`config.mk`:
```
export PLATFORM = ihp-sg13g2
export DESIGN_NAME = control_sequencer
export DESIGN_NICKNAME = d
export VERILOG_FILES = /design/src/rtl/ctrl_pkg.sv /design/src/rtl/op_decode.sv /design/src/rtl/control_sequencer.sv
export SDC_FILE = /design/constraint.sdc
export NUM_CORES = 1
export LEC_CHECK = 0
export ABC_AREA = 1
export BUFFER_PORTS_ARGS = -buffer_cell sg13g2_buf_1
export CORE_MARGIN = 20
export CORE_UTILIZATION = 40
export CTS_BUF_LIST = sg13g2_buf_8
export DETAILED_ROUTE_END_ITERATION = 8
export PLACE_DENSITY = 0.91
export SLEW_MARGIN = 20
export SYNTH_ARGS = -nofsm -noshare
export SYNTH_HDL_FRONTEND = slang
export SYNTH_HIERARCHICAL = 1
export SYNTH_SLANG_ARGS = --single-unit
```
`constraint.sdc`:
```
create_clock -name clk -period 1 [get_ports clk]
set_clock_uncertainty 0.2 [all_clocks]
set_input_delay 0.05 -clock clk [delete_from_list [all_inputs] [get_ports clk]]
set_output_delay 0.05 -clock clk [all_outputs]
set_load 0.1 [all_outputs]
```
`src/rtl/ctrl_pkg.sv`:
```
// ctrl_pkg: shared types and constants for the control sequencer.
//   state_e    - sequencer states; the value is what appears on `step`
//   OPC_*      - instruction opcodes (ir[DW-1:DW-5])
//   ALU_*      - ALU operation codes driven on op_sel during T4
//   op_class() - opcode -> register / immediate / illegal class
//   strobe_t   - datapath strobes, field order matches the top-level port list
package ctrl_pkg;

  typedef enum logic [3:0] {
    ST_IDLE = 4'd0,
    ST_T0   = 4'd1,
    ST_T1   = 4'd2,
    ST_T2   = 4'd3,
    ST_T3   = 4'd4,
    ST_T4   = 4'd5,
    ST_T5   = 4'd6,
    ST_PL_A = 4'd7,
    ST_PL_B = 4'd8,
    ST_PL_C = 4'd9
  } state_e;

  localparam logic [4:0] OPC_ADD  = 5'b00011;
  localparam logic [4:0] OPC_SUB  = 5'b00100;
  localparam logic [4:0] OPC_AND  = 5'b00101;
  localparam logic [4:0] OPC_OR   = 5'b00110;
  localparam logic [4:0] OPC_ADDI = 5'b01100;
  localparam logic [4:0] OPC_ANDI = 5'b01101;
  localparam logic [4:0] OPC_ORI  = 5'b01110;

  localparam logic [4:0] ALU_NOP = 5'b00000;
  localparam logic [4:0] ALU_ADD = 5'b00011;
  localparam logic [4:0] ALU_SUB = 5'b00100;
  localparam logic [4:0] ALU_AND = 5'b00101;
  localparam logic [4:0] ALU_OR  = 5'b00110;

  typedef enum logic [1:0] {
    CLS_BAD = 2'd0,
    CLS_REG = 2'd1,
    CLS_IMM = 2'd2
  } op_class_e;

  function automatic op_class_e op_class(input logic [4:0] opc);
    case (opc)
      OPC_ADD, OPC_SUB, OPC_AND, OPC_OR: return CLS_REG;
      OPC_ADDI, OPC_ANDI, OPC_ORI:       return CLS_IMM;
      default:                           return CLS_BAD;
    endcase
  endfunction

  typedef struct packed {
    logic pc_out;
    logic mar_in;
    logic mdr_in;
    logic read;
    logic mdr_out;
    logic inc_pc;
    logic zlo_in;
    logic zlo_out;
    logic pc_in;
    logic ir_in;
    logic y_in;
    logic c_out;
    logic r_out;
    logic r_in;
    logic gra;
    logic grb;
    logic grc;
    logic ba_out;
  } strobe_t;

endpackage

```
`src/rtl/op_decode.sv`:
```
// op_decode: opcode -> instruction class and ALU operation.
//   opcode - ir[DW-1:DW-5]
//   imm    - immediate-class instruction
//   op_sel - ALU operation for T4 (immediate forms map onto their register op)
//   legal  - opcode is one of the supported instructions
module op_decode
  import ctrl_pkg::*;
(
  input  logic [4:0] opcode,
  output logic       imm,
  output logic [4:0] op_sel,
  output logic       legal
);

  op_class_e cls;

  always_comb begin
    cls   = op_class(opcode);
    legal = (cls != CLS_BAD);
    imm   = (cls == CLS_IMM);
    case (opcode)
      OPC_ADD, OPC_ADDI: op_sel = ALU_ADD;
      OPC_SUB:           op_sel = ALU_SUB;
      OPC_AND, OPC_ANDI: op_sel = ALU_AND;
      OPC_OR,  OPC_ORI:  op_sel = ALU_OR;
      default:           op_sel = ALU_NOP;
    endcase
  end

endmodule

```
`src/rtl/control_sequencer.sv`:
```
// control_sequencer: Moore fetch/execute sequencer with register preload.
//   clk, clr        - clock, asynchronous active-low reset
//   start, run      - single instruction / continuous mode
//   preload_req/sel - preload one register from memory
//   mem_rdy         - memory read data valid (stalls PL_B and T1)
//   ir              - instruction register, opcode in the top 5 bits
//   datapath strobes, op_sel, r_rd - decoded purely from registered state
//   step, busy, done, illegal, fault - status
// Optional: define CTRL_WATCHDOG_EN to bound memory stalls to WD_CYCLES
// cycles; on expiry fault is set and the sequencer returns to IDLE.
module control_sequencer
  import ctrl_pkg::*;
#(
  parameter int DW        = 32,
  parameter int NREG      = 16,
  parameter int WD_CYCLES = 15
) (
  input  logic                     clk,
  input  logic                     clr,
  input  logic                     start,
  input  logic                     run,
  input  logic                     preload_req,
  input  logic [$clog2(NREG)-1:0]  preload_sel,
  input  logic                     mem_rdy,
  input  logic [DW-1:0]            ir,
  output logic                     pc_out,
  output logic                     mar_in,
  output logic                     mdr_in,
  output logic                     read,
  output logic                     mdr_out,
  output logic                     inc_pc,
  output logic                     zlo_in,
  output logic                     zlo_out,
  output logic                     pc_in,
  output logic                     ir_in,
  output logic                     y_in,
  output logic                     c_out,
  output logic                     r_out,
  output logic                     r_in,
  output logic                     gra,
  output logic                     grb,
  output logic                     grc,
  output logic                     ba_out,
  output logic [4:0]               op_sel,
  output logic [NREG-1:0]          r_rd,
  output logic [3:0]               step,
  output logic                     busy,
  output logic                     done,
  output logic                     illegal,
  output logic                     fault
);

  state_e                   state, nxt;
  logic [$clog2(NREG)-1:0]  sel_q;
  logic                     imm_q;
  logic [4:0]               alu_q;
  logic                     dec_imm, dec_legal;
  logic [4:0]               dec_op;
  logic                     wd_hit;
  strobe_t                  stb;
  logic                     unused_ir;

  assign unused_ir = ^ir[DW-6:0];

  op_decode u_dec (
    .opcode (ir[DW-1:DW-5]),
    .imm    (dec_imm),
    .op_sel (dec_op),
    .legal  (dec_legal)
  );

  always_ff @(posedge clk or negedge clr) begin
    if (!clr) begin
      state   <= ST_IDLE;
      sel_q   <= '0;
      imm_q   <= 1'b0;
      alu_q   <= ALU_NOP;
      illegal <= 1'b0;
    end else begin
      state <= nxt;
      // Target register is captured on entry so sel may move during the preload.
      if (state == ST_IDLE && preload_req) sel_q <= preload_sel;
      // Decode is frozen at T2 exit; T3/T4 strobes come from these copies.
      if (state == ST_T2) begin
        imm_q <= dec_imm;
        alu_q <= dec_op;
        if (!dec_legal) illegal <= 1'b1;
      end
    end
  end

  always_comb begin
    nxt    = state;
    stb    = '0;
    op_sel = ALU_NOP;
    r_rd   = '0;
    case (state)
      ST_IDLE: begin
        if (preload_req) nxt = ST_PL_A;
        else if (start)  nxt = ST_T0;
      end
      ST_PL_A: begin
        stb.pc_out = 1'b1; stb.mar_in = 1'b1;
        nxt = ST_PL_B;
      end
      ST_PL_B: begin
        stb.read = 1'b1; stb.mdr_in = 1'b1;
        if (mem_rdy)     nxt = ST_PL_C;
        else if (wd_hit) nxt = ST_IDLE;
      end
      ST_PL_C: begin
        stb.inc_pc = 1'b1; stb.mdr_out = 1'b1;
        r_rd[sel_q] = 1'b1;
        nxt = ST_IDLE;
      end
      ST_T0: begin
        stb.pc_out = 1'b1; stb.mar_in = 1'b1; stb.inc_pc = 1'b1; stb.zlo_in = 1'b1;
        nxt = ST_T1;
      end
      ST_T1: begin
        stb.zlo_out = 1'b1; stb.pc_in = 1'b1; stb.read = 1'b1; stb.mdr_in = 1'b1;
        if (mem_rdy)     nxt = ST_T2;
        else if (wd_hit) nxt = ST_IDLE;
      end
      ST_T2: begin
        stb.mdr_out = 1'b1; stb.ir_in = 1'b1;
        nxt = dec_legal ? ST_T3 : ST_IDLE;
      end
      ST_T3: begin
        stb.grb = 1'b1; stb.r_out = 1'b1; stb.y_in = 1'b1; stb.ba_out = imm_q;
        nxt = ST_T4;
      end
      ST_T4: begin
        stb.zlo_in = 1'b1;
        stb.c_out  = imm_q;
        stb.grc    = !imm_q;
        stb.r_out  = !imm_q;
        op_sel     = alu_q;
        nxt = ST_T5;
      end
      ST_T5: begin
        stb.zlo_out = 1'b1; stb.gra = 1'b1; stb.r_in = 1'b1;
        nxt = run ? ST_T0 : ST_IDLE;
      end
      default: nxt = ST_IDLE;
    endcase
  end

  assign {pc_out, mar_in, mdr_in, read, mdr_out, inc_pc, zlo_in, zlo_out, pc_in,
          ir_in, y_in, c_out, r_out, r_in, gra, grb, grc, ba_out} = stb;

  assign step = state;
  assign busy = (state != ST_IDLE);
  assign done = (state == ST_T5);

`ifdef CTRL_WATCHDOG_EN
  localparam int WDW = $clog2(WD_CYCLES + 1);
  logic [WDW-1:0] wd_cnt;
  logic           stall;

  // Counts consecutive not-ready cycles of the current memory wait only.
  assign stall  = (state == ST_PL_B || state == ST_T1) && !mem_rdy;
  assign wd_hit = stall && (wd_cnt == WDW'(WD_CYCLES - 1));

  always_ff @(posedge clk or negedge clr) begin
    if (!clr) begin
      wd_cnt <= '0;
      fault  <= 1'b0;
    end else begin
      wd_cnt <= (stall && !wd_hit) ? wd_cnt + 1'b1 : '0;
      if (wd_hit) fault <= 1'b1;
    end
  end
`else
  logic unused_wd;
  assign unused_wd = WD_CYCLES[0];
  assign wd_hit    = 1'b0;
  assign fault     = 1'b0;
`endif

endmodule

```
`ihp-sg13g2_excerpts/config.mk`:
```
# Some lines of ihp-sg13g2/config.mk
# The design's config.mk overrides what is set with ?=.
export DONT_USE_CELLS += \
sg13g2_lgcp_1 \
sg13g2_sighold \
sg13g2_slgcp_1 \
sg13g2_dfrbp_2
export IO_PLACER_V ?= Metal2
export IO_PLACER_H ?= Metal3
export CORE_MARGIN ?= 17.5
export PLACE_DENSITY ?= 0.65
export MIN_ROUTING_LAYER    ?= Metal2
export MAX_ROUTING_LAYER    ?= Metal5
```
`ihp-sg13g2_excerpts/tech.lef`:
```
# Some lines of ihp-sg13g2/lef/sg13g2_tech.lef
LAYER Metal2
  TYPE ROUTING ;
  DIRECTION VERTICAL ;
  PITCH 0.48 ;
  WIDTH 0.20 ;
END Metal2
LAYER Metal3
  TYPE ROUTING ;
  DIRECTION HORIZONTAL ;
  PITCH 0.42 ;
  WIDTH 0.20 ;
END Metal3
LAYER Metal4
  TYPE ROUTING ;
  DIRECTION VERTICAL ;
  PITCH 0.48 ;
  WIDTH 0.20 ;
END Metal4
LAYER Metal5
  TYPE ROUTING ;
  DIRECTION HORIZONTAL ;
  PITCH 0.42 ;
  WIDTH 0.20 ;
END Metal5
# Some lines of ihp-sg13g2/lef/sg13g2_stdcell.lef
SITE CoreSite
  CLASS CORE ;
  SIZE 0.48 BY 3.78 ;
END CoreSite
```
`ihp-sg13g2_excerpts/setRC.tcl`:
```
# Some lines of ihp-sg13g2/setRC.tcl
# kohm/um and pF/um, for estimates until the routed wires are extracted.
set_layer_rc -layer Metal2 -resistance 2.53519E-03 -capacitance 1.69121E-04
set_layer_rc -layer Metal3 -resistance 1.54329E-03 -capacitance 1.82832E-04
set_layer_rc -layer Metal4 -resistance 6.31424E-04 -capacitance 1.66454E-04
set_layer_rc -layer Metal5 -resistance 6.84051E-04 -capacitance 8.57431E-05
set_wire_rc -signal -resistance 2.07259E-03 -capacitance 1.73072E-04
set_wire_rc -clock -resistance 2.48603E-03 -capacitance 1.44812E-04
```
`ihp-sg13g2_excerpts/cells.lib`:
```
/* Excerpt of the cell library that the flow read, with its values unchanged. It holds, for a
   selection of cell families, the type with the most instances after synthesis (run 1). It also
   covers part of the worst setup path after synthesis (run 1). Delay tables are given for some arcs
   of that path, cut to the rows and columns near its slews and loads. The other tables are samples,
   cut to their first index points. Other cells, attributes and tables are omitted. */
/* ihp-sg13g2/lib/sg13g2_stdcell_typ_1p20V_25C.lib */
library (sg13g2_stdcell_typ_1p20V_25C) {
  delay_model : table_lookup;
  capacitive_load_unit (1,pf);
  leakage_power_unit : "1pW";
  time_unit : "1ns";
  voltage_unit : "1V";
  nom_temperature : 25;
  nom_voltage : 1.2;
  operating_conditions (sg13g2_stdcell_typ_1p20V_25C) {
    process : 1;
    temperature : 25;
    voltage : 1.2;
  }
  power_lut_template (POWER_7x7ds1) {
    variable_1 : input_transition_time;
    variable_2 : total_output_net_capacitance;
  }
  lu_table_template (TIMING_DELAY_7x7ds1) {
    variable_1 : input_net_transition;
    variable_2 : total_output_net_capacitance;
  }
  cell (sg13g2_and2_1) {
    area : 9.072;
    pin (X) {
      direction : "output";
      function : "(A*B)";
      max_capacitance : 0.3;
      timing () {
        related_pin : "A";
        timing_sense : positive_unate;
        timing_type : combinational;
        cell_rise (TIMING_DELAY_7x7ds1) {
          index_1 ("0.6408, 1.263, 2.5074");
          index_2 ("0.039, 0.0648, 0.108, 0.18");
          values ( \
            "0.31354, 0.384691, 0.503639, 0.703789", \
            "0.380839, 0.4522, 0.570777, 0.769751", \
            "0.478318, 0.550556, 0.670703, 0.870141" \
          );
        }
      }
    }
    pin (A) {
      direction : "input";
      capacitance : 0.00254256;
    }
    pin (B) {
      direction : "input";
      capacitance : 0.00253612;
    }
  }
  cell (sg13g2_buf_1) {
    area : 7.2576;
    pin (X) {
      direction : "output";
      function : "A";
      max_capacitance : 0.3;
      timing () {
        related_pin : "A";
        timing_sense : positive_unate;
        timing_type : combinational;
        cell_rise (TIMING_DELAY_7x7ds1) {
          index_1 ("0.174, 0.3294, 0.6408");
          index_2 ("0.039, 0.0648, 0.108, 0.18");
          values ( \
            "0.214343, 0.286279, 0.406452, 0.606907", \
            "0.246186, 0.317797, 0.437829, 0.63809", \
            "0.292117, 0.363637, 0.483223, 0.683356" \
          );
        }
      }
    }
    pin (A) {
      direction : "input";
      capacitance : 0.00226339;
    }
  }
  cell (sg13g2_dfrbpq_1) {
    area : 48.9888;
    pin (Q) {
      direction : "output";
      function : "IQ";
      max_capacitance : 0.3;
      timing () {
        related_pin : "CLK";
        timing_sense : non_unate;
        timing_type : rising_edge;
        cell_rise (TIMING_DELAY_7x7ds1) {
          index_1 ("0.0186, 0.0966");
          index_2 ("0.108, 0.18, 0.3");
          values ( \
            "0.456284, 0.655461, 0.98727", \
            "0.494267, 0.693571, 1.02603" \
          );
        }
      }
    }
    pin (CLK) {
      direction : "input";
      capacitance : 0.00276968;
    }
    pin (D) {
      direction : "input";
      capacitance : 0.00141962;
    }
    pin (RESET_B) {
      direction : "input";
      capacitance : 0.00508666;
    }
    ff (IQ,IQN) {
      clear : "RESET_B'";
      clocked_on : "CLK";
      next_state : "D";
    }
  }
  cell (sg13g2_inv_1) {
    area : 5.4432;
    cell_leakage_power : 63.0032;
    pin (Y) {
      direction : "output";
      function : "!(A)";
      max_capacitance : 0.3;
    }
    pin (A) {
      direction : "input";
      capacitance : 0.00286745;
    }
  }
  cell (sg13g2_inv_4) {
    area : 10.8864;
    pin (Y) {
      direction : "output";
      function : "!(A)";
      max_capacitance : 1.2;
      timing () {
        related_pin : "A";
        timing_sense : negative_unate;
        timing_type : combinational;
        cell_fall (TIMING_DELAY_7x7ds1) {
          index_1 ("0.3294, 0.6408");
          index_2 ("0.001, 0.0936, 0.156");
          values ( \
            "0.0498548, 0.202455, 0.260076", \
            "0.0632911, 0.277363, 0.355427" \
          );
        }
      }
    }
    pin (A) {
      direction : "input";
      capacitance : 0.0112211;
    }
  }
  cell (sg13g2_nand3_1) {
    area : 9.072;
    cell_leakage_power : 87.1848;
    pin (Y) {
      direction : "output";
      function : "!(A*B*C)";
      max_capacitance : 0.3;
    }
    pin (A) {
      direction : "input";
      capacitance : 0.00287977;
    }
    pin (B) {
      direction : "input";
      capacitance : 0.00300949;
    }
    pin (C) {
      direction : "input";
      capacitance : 0.00297917;
    }
  }
  cell (sg13g2_nor2_1) {
    area : 7.2576;
    cell_leakage_power : 82.9235;
    pin (Y) {
      direction : "output";
      function : "!(A+B)";
      max_capacitance : 0.3;
      internal_power () {
        related_pin : "B";
        rise_power (POWER_7x7ds1) {
          index_1 ("0.0186, 0.0966, 0.174");
          index_2 ("0.001, 0.0234, 0.039");
          values ( \
            "0.00214703, 0.00254861, 0.00255102", \
            "0.00206685, 0.00230515, 0.00233929", \
            "0.00221496, 0.00228389, 0.00230219" \
          );
        }
      }
    }
    pin (A) {
      direction : "input";
      capacitance : 0.00304068;
    }
    pin (B) {
      direction : "input";
      capacitance : 0.00291906;
    }
  }
  cell (sg13g2_nor3_1) {
    area : 9.072;
    pin (Y) {
      direction : "output";
      function : "!(A+B+C)";
      max_capacitance : 0.3;
      timing () {
        related_pin : "C";
        timing_sense : negative_unate;
        timing_type : combinational;
        cell_rise (TIMING_DELAY_7x7ds1) {
          index_1 ("0.0186, 0.0966, 0.174");
          index_2 ("0.0648, 0.108");
          values ( \
            "0.618077, 0.995398", \
            "0.648649, 1.02742", \
            "0.678887, 1.0568" \
          );
        }
      }
    }
    pin (A) {
      direction : "input";
      capacitance : 0.00301098;
    }
    pin (B) {
      direction : "input";
      capacitance : 0.00302226;
    }
    pin (C) {
      direction : "input";
      capacitance : 0.00289876;
    }
  }
}
```
* Use of the excerpt's cells after synthesis (run 1)
** Cells by type
- nor2_1 :: count 28, area 203.2 µm²
- nand3_1 :: count 18, area 163.3 µm²
- inv_1 :: count 16, area 87.1 µm²
- dfrbpq_1 :: count 15, area 734.8 µm²
- buf_1 :: count 8, area 58.1 µm²
- nor3_1 :: count 3, area 27.2 µm²
- inv_4 :: count 1, area 10.9 µm²
- and2_1 :: count 1, area 9.1 µm²
- other types (17) :: count 59, area 640.5 µm²
- total :: count 149, area 1934.2 µm²

* Cell delays on the worst setup path before layout (run 1)
No wires, ideal clock.
** Start of the path
- Kind :: reg2out
- Clock arrival at the launching flip-flop :: 0.0000 ns
** Arc by arc
- dfrbpq_1 :: timing arc CLK->Q, transitions rise->rise, input transition 0.0000 ns, fanout 4, load capacitance 0.1203 pF, cell delay 0.4812 ns
- inv_4 :: timing arc A->Y, transitions rise->fall, input transition 0.4916 ns, fanout 5, load capacitance 0.0169 pF, cell delay 0.0885 ns
- nor3_1 :: timing arc C->Y, transitions fall->rise, input transition 0.0765 ns, fanout 3, load capacitance 0.1055 pF, cell delay 0.9969 ns
- and2_1 :: timing arc A->X, transitions rise->rise, input transition 1.3182 ns, fanout 3, load capacitance 0.1046 pF, cell delay 0.5658 ns
- buf_1 :: timing arc A->X, transitions rise->rise, input transition 0.4352 ns, fanout 1, load capacitance 0.1000 pF, cell delay 0.4310 ns
** End of the path
- Arrival :: 2.5634 ns
- Required time :: 0.7500 ns
- Setup slack :: -1.8134 ns

==> results of run 1 <==
==> synthesized netlist by cell type, drive strengths merged <==
| master | number | area (um^2) |
|---|---|---|
| nand2b | 4 | 41.73 |
| buf | 11 | 141.5 |
| nor3 | 4 | 43.55 |
| nand2 | 19 | 148.8 |
| nor2b | 6 | 54.43 |
| or2 | 1 | 9.072 |
| nand3 | 18 | 163.3 |
| inv | 20 | 119.8 |
| tielo | 2 | 14.52 |
| dfrbpq | 15 | 734.8 |
| nand3b | 1 | 12.70 |
| a21oi | 3 | 27.22 |
| nor2 | 34 | 268.5 |
| and2 | 1 | 9.072 |
| mux2 | 6 | 108.9 |
| o21ai | 4 | 36.29 |
==> through the flow <==
step	utilization [%]	setup TNS, ns
4_1_cts	87.54	-11.29
3_3_place_gp	76.76	-2.200
3_5_place_dp	76.76	-5.355
2_1_floorplan	-	-24.70
==> logic make-up after synthesis <==
group | share of synthesized area (%)
AND/OR/NAND/NOR | 38.84
multiplexers | 5.629
AO/OA/AOI/OAI | 3.283
other | 0.7505
buffers and inverters | 13.51
flip-flops | 37.99
==> what timing repair did <==
| item | in CTS |
|---|---|
| hold buffers | 6 |
| hold endpoints to repair | 5 |
| gates resized for setup | 16 |
| setup buffers | 14 |
| endpoints found under the setup margin | 56 |
| pin swaps | 11 |
==> flow_metrics.py, run 1 <==
metrics = {
    "run_status": {
        "status": "aborted with a tool error",
        "lastStage": "global routing (5_1_grt)",
        "error": "[ERROR DPL-0033] detailed placement checks failed during check placement.",
    },
    "placed_design": {
        "placed_cell_area_um2": 3409,
        "place_ws_ns": -0.1874,
        "gp_congestion": 0.5543,
        "numPortBuffers": 60,
        "hpwlAfterDp_um": 5195,
        "placed_cells": 231,
    },
    "clock_network": {
        "clkSinkCount": 15,
        "numCtsBuffers": 5,
        "clock_path_buffers": 2,
        "cts_root_buffer": "buf_8",
        "h-tree-depth": 2,
    },
    "floorplan": {
        "ios": 89,
        "start_util_pct": 43.55,
        "die_h_um": 109.5,
        "rows": 17,
        "die_x_um": 109.5,
    },
    "grt": {
        "grt_max_degree": 9,
        "antenna_found_initial": 0,
    },
    "sta": {
        "worst-endpoint-pin-kind": "output port",
        "crit_endpoint": "r_rd[11]",
    },
    "synthesis": {
        "ys_warn_count": 4,
        "postSynthCellCount": 149,
        "syn_area_um2": 1934,
        "avgSynthCellArea_um2": 12.98,
        "yosysSeqAreaShare_pct": 37.99,
        "ys_ff_latch": 15,
        "synth_cell_type_count": 25,
    },
}
==> run 2: changes to the inputs <==
--- a/config.mk
+++ b/config.mk
@@ -7,11 +7,10 @@
 export LEC_CHECK = 0
 export ABC_AREA = 1
 export BUFFER_PORTS_ARGS = -buffer_cell sg13g2_buf_1
-export CORE_MARGIN = 20
-export CORE_UTILIZATION = 40
-export CTS_BUF_LIST = sg13g2_buf_8
+export CORE_AREA = 20 20 111 114
 export DETAILED_ROUTE_END_ITERATION = 8
-export PLACE_DENSITY = 0.91
+export DIE_AREA = 0 0 131 134
+export PLACE_DENSITY_LB_ADDON = 0.15
 export SLEW_MARGIN = 20
 export SYNTH_ARGS = -nofsm -noshare
 export SYNTH_HDL_FRONTEND = slang
==> constraint.sdc (replaced) <==
create_clock -name clk -period 1.3 [get_ports clk]
set_clock_uncertainty 0.2 [all_clocks]
set_input_delay 0.065 -clock clk [delete_from_list [all_inputs] [get_ports clk]]
set_output_delay 0.065 -clock clk [all_outputs]
set_load 0.1 [all_outputs]
==> run 2 against run 1 <==
Compared with the run above: the flow now finishes, with violations (negative hold slack, negative setup slack); synthesized cell count unchanged; area after synthesis unchanged.
==> flow_metrics.py, run 2 <==
metrics = {
    "sta": {
        "fmax_ghz": 0.7545,
        "slew_headroom_pct": 82.69,
        "slew_viol_final": 0,
        "finalHoldViolCount": 1,
        "fin_ws_ns": -0.02540,
        "holdWs_ns": -0.02234,
        "rsz0062_at_grt": "true",
        "finalCritPeriodShare_pct": 102.0,
        "drv_fanout": 0,
        "setup_viol": 9,
        "worstMarginPinSlew_ns": 0.4339,
        "period_minus_slack_ns": 1.325,
    },
    "synthesis": {
        "ys_ff_latch": 15,
        "ys_warn_count": 4,
        "synth_ff_type": "dfrbpq_1",
        "synth_top_cell_by_area": "dfrbpq_1",
        "synth_area_leaders": "dfrbpq_1, nor2_1, nand3_1",
        "postSynthCellCount": 149,
        "yosysSeqAreaShare_pct": 37.99,
        "synth_top_area_share_pct": 37.99,
        "avgSynthCellArea_um2": 12.98,
        "synth_common_cells": "nor2_1, nand3_1, inv_1, nand2_1, dfrbpq_1",
        "synth_cell_type_count": 25,
        "yosysMostFrequentCell": "nor2_1",
        "syn_area_um2": 1934,
    },
    "final_layout": {
        "diodes": 0,
        "area_growth_pct": 82.93,
        "mostFrequentLayoutCells": "buf_1, buf_8, nor2_2",
        "layout_commonest_cell": "buf_1",
        "num-nets-final": 294,
        "finalNonFillerCells": 253,
        "regMostFlops": "alu_q",
        "final_util_pct": 42.99,
        "largest_reg_flops": 5,
        "nFillCells": 531,
        "drive_above_1_share_pct": 44.66,
    },
    "detailed_routing": {
        "wl_um": 5464,
        "drt_iter0_markers": 59,
        "vias_per_cell": 4.640,
        "remaining_drc_errors": 0,
        "drt_pre_antenna_iters": 4,
        "wl_per_cell_um": 21.60,
        "antenna_left": 0,
        "dr_total_vias": 1174,
    },
    "worst_setup_path": {
        "critPathKind": "flop to output port",
        "cp_common_cell": "buf_8",
        "crit_chain": "inv_4 > nand2_2 > nor3_2 > nand2b_2 > nand2b_1 > buf_8 > nor2_2 > buf_8",
        "cpPeakStageDelay_ns": 0.19,
        "path_delay_family": "simple AND/OR/NAND/NOR gates",
        "cp_slowest_cell": "dfrbpq_2",
        "cp-end-kind": "output port",
        "cp_max_fo": 4,
        "critPathLaunchType": "flop",
        "crit_arrival_ns": 1.06,
        "cp_data_required_time_ns": 1.03,
        "path_buf_inv": 3,
    },
    "floorplan": {
        "core_um2": 8230,
        "tap_cells": 0,
        "die_h_um": 134,
        "die_x_um": 131,
        "die-area_um2": 17550,
        "start_util_pct": 23.50,
        "rows": 24,
        "ios": 89,
    },
    "clock_network": {
        "cts_root_buffer": "buf_4",
        "cts_tree": "done",
        "numCtsBuffers": 5,
        "clkSinkCount": 15,
        "clk_pin_slew_worst_paths_ns": 0.03,
        "clock_path_buffers": 2,
        "clock_latency_ns": 0.18,
        "h-tree-depth": 2,
    },
    "grt": {
        "track_usage_pct": 4.222,
        "metal3_usage_pct": 6.351,
        "metal2_usage_pct": 11.23,
        "grt_pass1_wl_um": 8107,
        "overflow": 0,
        "grt_pass1_vias": 1255,
        "grt_max_degree": 9,
        "grt_util_metal4_pct": 0,
        "gr-max-usage-layer": "Metal2",
        "antenna_found_initial": 0,
    },
    "power_and_ir_drop": {
        "vdd_drop_max_v": 0.01255,
        "power.density_nw_per_um2": 1068,
        "leakage_nw": 326.3,
    },
    "placed_design": {
        "placed_cells": 213,
        "place_ws_ns": 0.05454,
        "numPortBuffers": 60,
        "hpwlAfterDp_um": 4366,
        "gp_congestion": 0.5461,
    },
    "run_status": {
        "violations": "negative hold slack, negative setup slack",
        "status": "complete, but fails checks",
    },
    "worst_hold_path": {
        "hold_path_class": "input pin to flop",
    },
    "job": {
        "cap_violations": 0,
    },
}
-- run 2: cell counts after synthesis --
Identical to the previous run, type by type.
-- run 2: cells by family (layout without fill, tap and decap cells) --
group / count (synthesis) / in the layout / share of synthesized area (%)
buf+inv: 31 / 134 / 13.51
other cells: 2 / 3 / 0.7505
mux: 6 / 6 / 5.629
compound gates: 7 / 7 / 3.283
flops: 15 / 15 / 37.99
simple gates: 88 / 88 / 38.84
-- run 2: worst reg2reg max path, stage delays in order (launching register included) --
cell and delay [ns]:
dfrbpq_2 0.19, buf_4 0.09, nor2_2 0.06, buf_1 0.08, buf_1 0.10, nand3_1 0.10, buf_2 0.13, buf_1 0.10
nand3_1 0.04
-- run 2: metal layers --
metal / part of all wire [%] / vias up / wire length, um
Metal5: 0 / - / 0
Metal3: 41 / 15 / 2230
Metal2: 58 / 488 / 3148
Metal4: 1.6 / 0 / 86
Metal1: - / 671 / -
-- run 2: layout make-up --
cell class / count / area, um^2 / area share [%]
Clock buffer: 7 / 87.09 / 2.462
Clock inverter: 1 / 5.443 / 0.1538
Inverter: 20 / 132.5 / 3.744
Multi-Input combinational cell: 101 / 1043 / 29.49
Sequential cell: 15 / 742.1 / 20.97
Tie cell: 3 / 21.77 / 0.6154
Timing Repair Buffer: 106 / 1506 / 42.56
-- run 2: repair_timing --
item,4_1_cts,5_1_grt
gates resized for setup,5,16
endpoints found under the hold margin,6,0
pin swaps,6,8
endpoints found under the setup margin,19,38
setup buffers,14,11
hold buffers,9,0
-- run 2: final timing paths --
check | start | endpoint | slack, ns | depth (start not counted)
max in group asynchronous | clr | sel_q[3] | 0.66 | 2
max reg2reg | step[3] | step[2] | 0.09 | 8
max | step[1] | r_rd[5] | -0.03 | 8
min in group asynchronous | clr | step[0] | 0.04 | 1
min | ir[29] | imm_q | -0.02 | 5
min reg2reg | illegal | illegal | 0.08 | 2
-- run 2: power breakdown --
group	internal, mW	total (mW)	switching [mW]
logic	0.853	2.51	1.66
clock network	0.160	0.273	0.112
registers	0.902	0.992	0.0902
-- run 2: per-stage QoR --
step	TNS [ns]	hold WS, ns	power (mW)	instance area [um^2]
after floorplan	-10.88	-0.03799	2.825	2139
after global placement	0	0.04466	3.304	3021
after detailed placement	0	0.04773	3.302	3021
after CTS	-0.7072	0.003685	3.667	3406
after global routing	-1.639	0.01281	3.942	3538
final	-0.1758	-0.02234	3.779	3538
(Power assumes the default switching activity.)
==> run 3: changes to the inputs <==
--- a/config.mk
+++ b/config.mk
@@ -7,9 +7,12 @@
 export LEC_CHECK = 0
 export ABC_AREA = 1
 export BUFFER_PORTS_ARGS = -buffer_cell sg13g2_buf_1
+export CELL_PAD_IN_SITES_DETAIL_PLACEMENT = 1
+export CELL_PAD_IN_SITES_GLOBAL_PLACEMENT = 1
 export CORE_AREA = 20 20 111 114
 export DETAILED_ROUTE_END_ITERATION = 8
 export DIE_AREA = 0 0 131 134
+export GPL_ROUTABILITY_DRIVEN = 0
 export PLACE_DENSITY_LB_ADDON = 0.15
 export SLEW_MARGIN = 20
 export SYNTH_ARGS = -nofsm -noshare
==> run 3 against run 2 <==
Compared with the run above: the flow still finishes with violations (negative hold slack, negative setup slack); via count increased by 2.0%; maximum frequency is essentially flat; sequential cell count unchanged; clock-buffer cell count is the same; wire length increased by 8.7%; critical path depth fell by 1; clock power hardly changed; power increased by 0.71%; critical path type unchanged.
==> flow_metrics.py, run 3 (same netlist as run 2, synthesis figures left out) <==
metrics = {
    "final_layout": {
        "regMostFlops": "alu_q",
        "nFillCells": 607,
        "num-nets-final": 292,
        "largest_reg_flops": 5,
        "design_area_um2": 3511,
        "mostFrequentLayoutCells": "buf_1, buf_8, nor2_2",
        "multi_input_area_um2": 1043,
        "diodes": 0,
        "drive_above_1_share_pct": 45.02,
        "seq_area_um2": 742.1,
        "layout_commonest_cell": "buf_1",
        "area_growth_pct": 81.52,
    },
    "worst_setup_path": {
        "critPathKind": "flop to output port",
        "cp-end-kind": "output port",
        "cp_max_fo": 5,
        "cp_data_required_time_ns": 1.03,
        "critPathLaunchType": "flop",
        "crit_arrival_ns": 1.06,
    },
    "sta": {
        "drv_fanout": 0,
        "fmax_ghz": 0.7542,
        "worstMarginPinSlew_ns": 0.4304,
        "rsz0062_at_grt": "true",
        "fin_ws_ns": -0.02593,
        "setup_viol": 8,
        "setup-tns-final_ns": -0.09390,
        "period_minus_slack_ns": 1.326,
        "finalHoldViolCount": 1,
        "slew_headroom_pct": 82.83,
        "finalCritPeriodShare_pct": 102.0,
        "holdWs_ns": -0.02321,
        "slew_viol_final": 0,
    },
    "placed_design": {
        "numPortBuffers": 60,
        "hpwlAfterDp_um": 4793,
        "place_ws_ns": 0.02213,
        "placed_cell_area_um2": 2983,
    },
    "clock_network": {
        "numCtsBuffers": 5,
        "h-tree-depth": 2,
        "clock_latency_ns": 0.18,
        "clock_path_buffers": 2,
        "cts_root_buffer": "buf_4",
        "clk_pin_slew_worst_paths_ns": 0.03,
        "cts_tree": "done",
        "clkSinkCount": 15,
    },
    "grt": {
        "gr-max-usage-layer": "Metal2",
        "grt_pass1_wl_um": 8704,
        "track_usage_pct": 4.553,
        "metal3_usage_pct": 6.191,
        "grt_util_metal4_pct": 0,
        "grt_pass1_vias": 1276,
        "metal2_usage_pct": 13.02,
        "grt_max_degree": 9,
        "antenna_found_initial": 0,
        "overflow": 0,
    },
    "detailed_routing": {
        "remaining_drc_errors": 0,
        "vias_per_cell": 4.769,
        "drt_iter0_markers": 23,
        "drt_pre_antenna_iters": 4,
        "wl_per_cell_um": 23.67,
        "wl_um": 5942,
        "antenna_left": 0,
        "dr_total_vias": 1197,
    },
    "floorplan": {
        "die_h_um": 134,
        "start_util_pct": 23.50,
        "die_x_um": 131,
        "ios": 89,
        "rows": 24,
        "core_um2": 8230,
        "tap_cells": 0,
        "die-area_um2": 17550,
    },
    "run_status": {
        "violations": "negative hold slack, negative setup slack",
        "status": "complete, but fails checks",
    },
    "worst_hold_path": {
        "hold_path_class": "input pin to flop",
    },
    "power_and_ir_drop": {
        "vdd_drop_max_v": 0.008888,
        "power.density_nw_per_um2": 1084,
        "total_power_mw": 3.806,
        "leakage_nw": 306.7,
    },
    "job": {
        "cap_violations": 0,
    },
}
run 3: worst max-delay path, cell delays in order, from the launching register on:
cell,delay (ns)
dfrbpq_2,0.19
inv_2,0.06
nor3_2,0.15
nand2b_2,0.08
nand2b_1,0.11
buf_8,0.10
nor2_2,0.06
buf_8,0.12
run 3: through the flow:
stage	std cells	utilization [%]	hold slack, ns
3_3_place_gp	209	36.24	0.04105
4_1_cts	239	40.94	0.001671
3_5_place_dp	209	36.24	0.04960
2_1_floorplan	150	-	-0.03799
5_1_grt	251	42.66	0.002929
6_report	251	42.66	-0.02321
run 3: layer usage:
layer	share of wire (%)	wire, um	up-vias
Metal5	0	0	-
Metal4	0.99	59	0
Metal3	39	2295	6
Metal2	60	3587	523
Metal1	-	-	668
run 3: area by class of cell:
type | count | area share, %
repair buffers | 104 | 42.12
tie cells | 3 | 0.6202
clock buffers | 7 | 2.481
multi-input cells | 101 | 29.72
flip-flops and latches | 15 | 21.14
inverters | 20 | 3.773
clock inverters | 1 | 0.1550
run 3: repair_timing:
| action | CTS | global route |
|---|---|---|
| endpoints found under the hold margin | 6 | 0 |
| hold buffers | 8 | 0 |
| pin swaps | 7 | 8 |
| setup buffers | 14 | 15 |
| resized for setup | 6 | 15 |
| endpoints found under the setup margin | 25 | 35 |
run 3: final timing paths:
path,slack (ns),cells past startpoint,end,from
min in group asynchronous,0.03,1,sel_q[1],clr
worst max-delay path,-0.03,7,r_rd[7],step[3]
worst min-delay path,-0.02,5,imm_q,ir[29]
max in group asynchronous,0.66,2,step[1],clr
worst min register to register,0.10,2,illegal,illegal
worst max register to register,0.04,8,step[0],step[1]
run 3: power by group:
part	switching, mW	total [mW]	internal [mW]
clock	0.113	0.274	0.160
combinational	1.67	2.53	0.866
sequential	0.0951	0.997	0.902
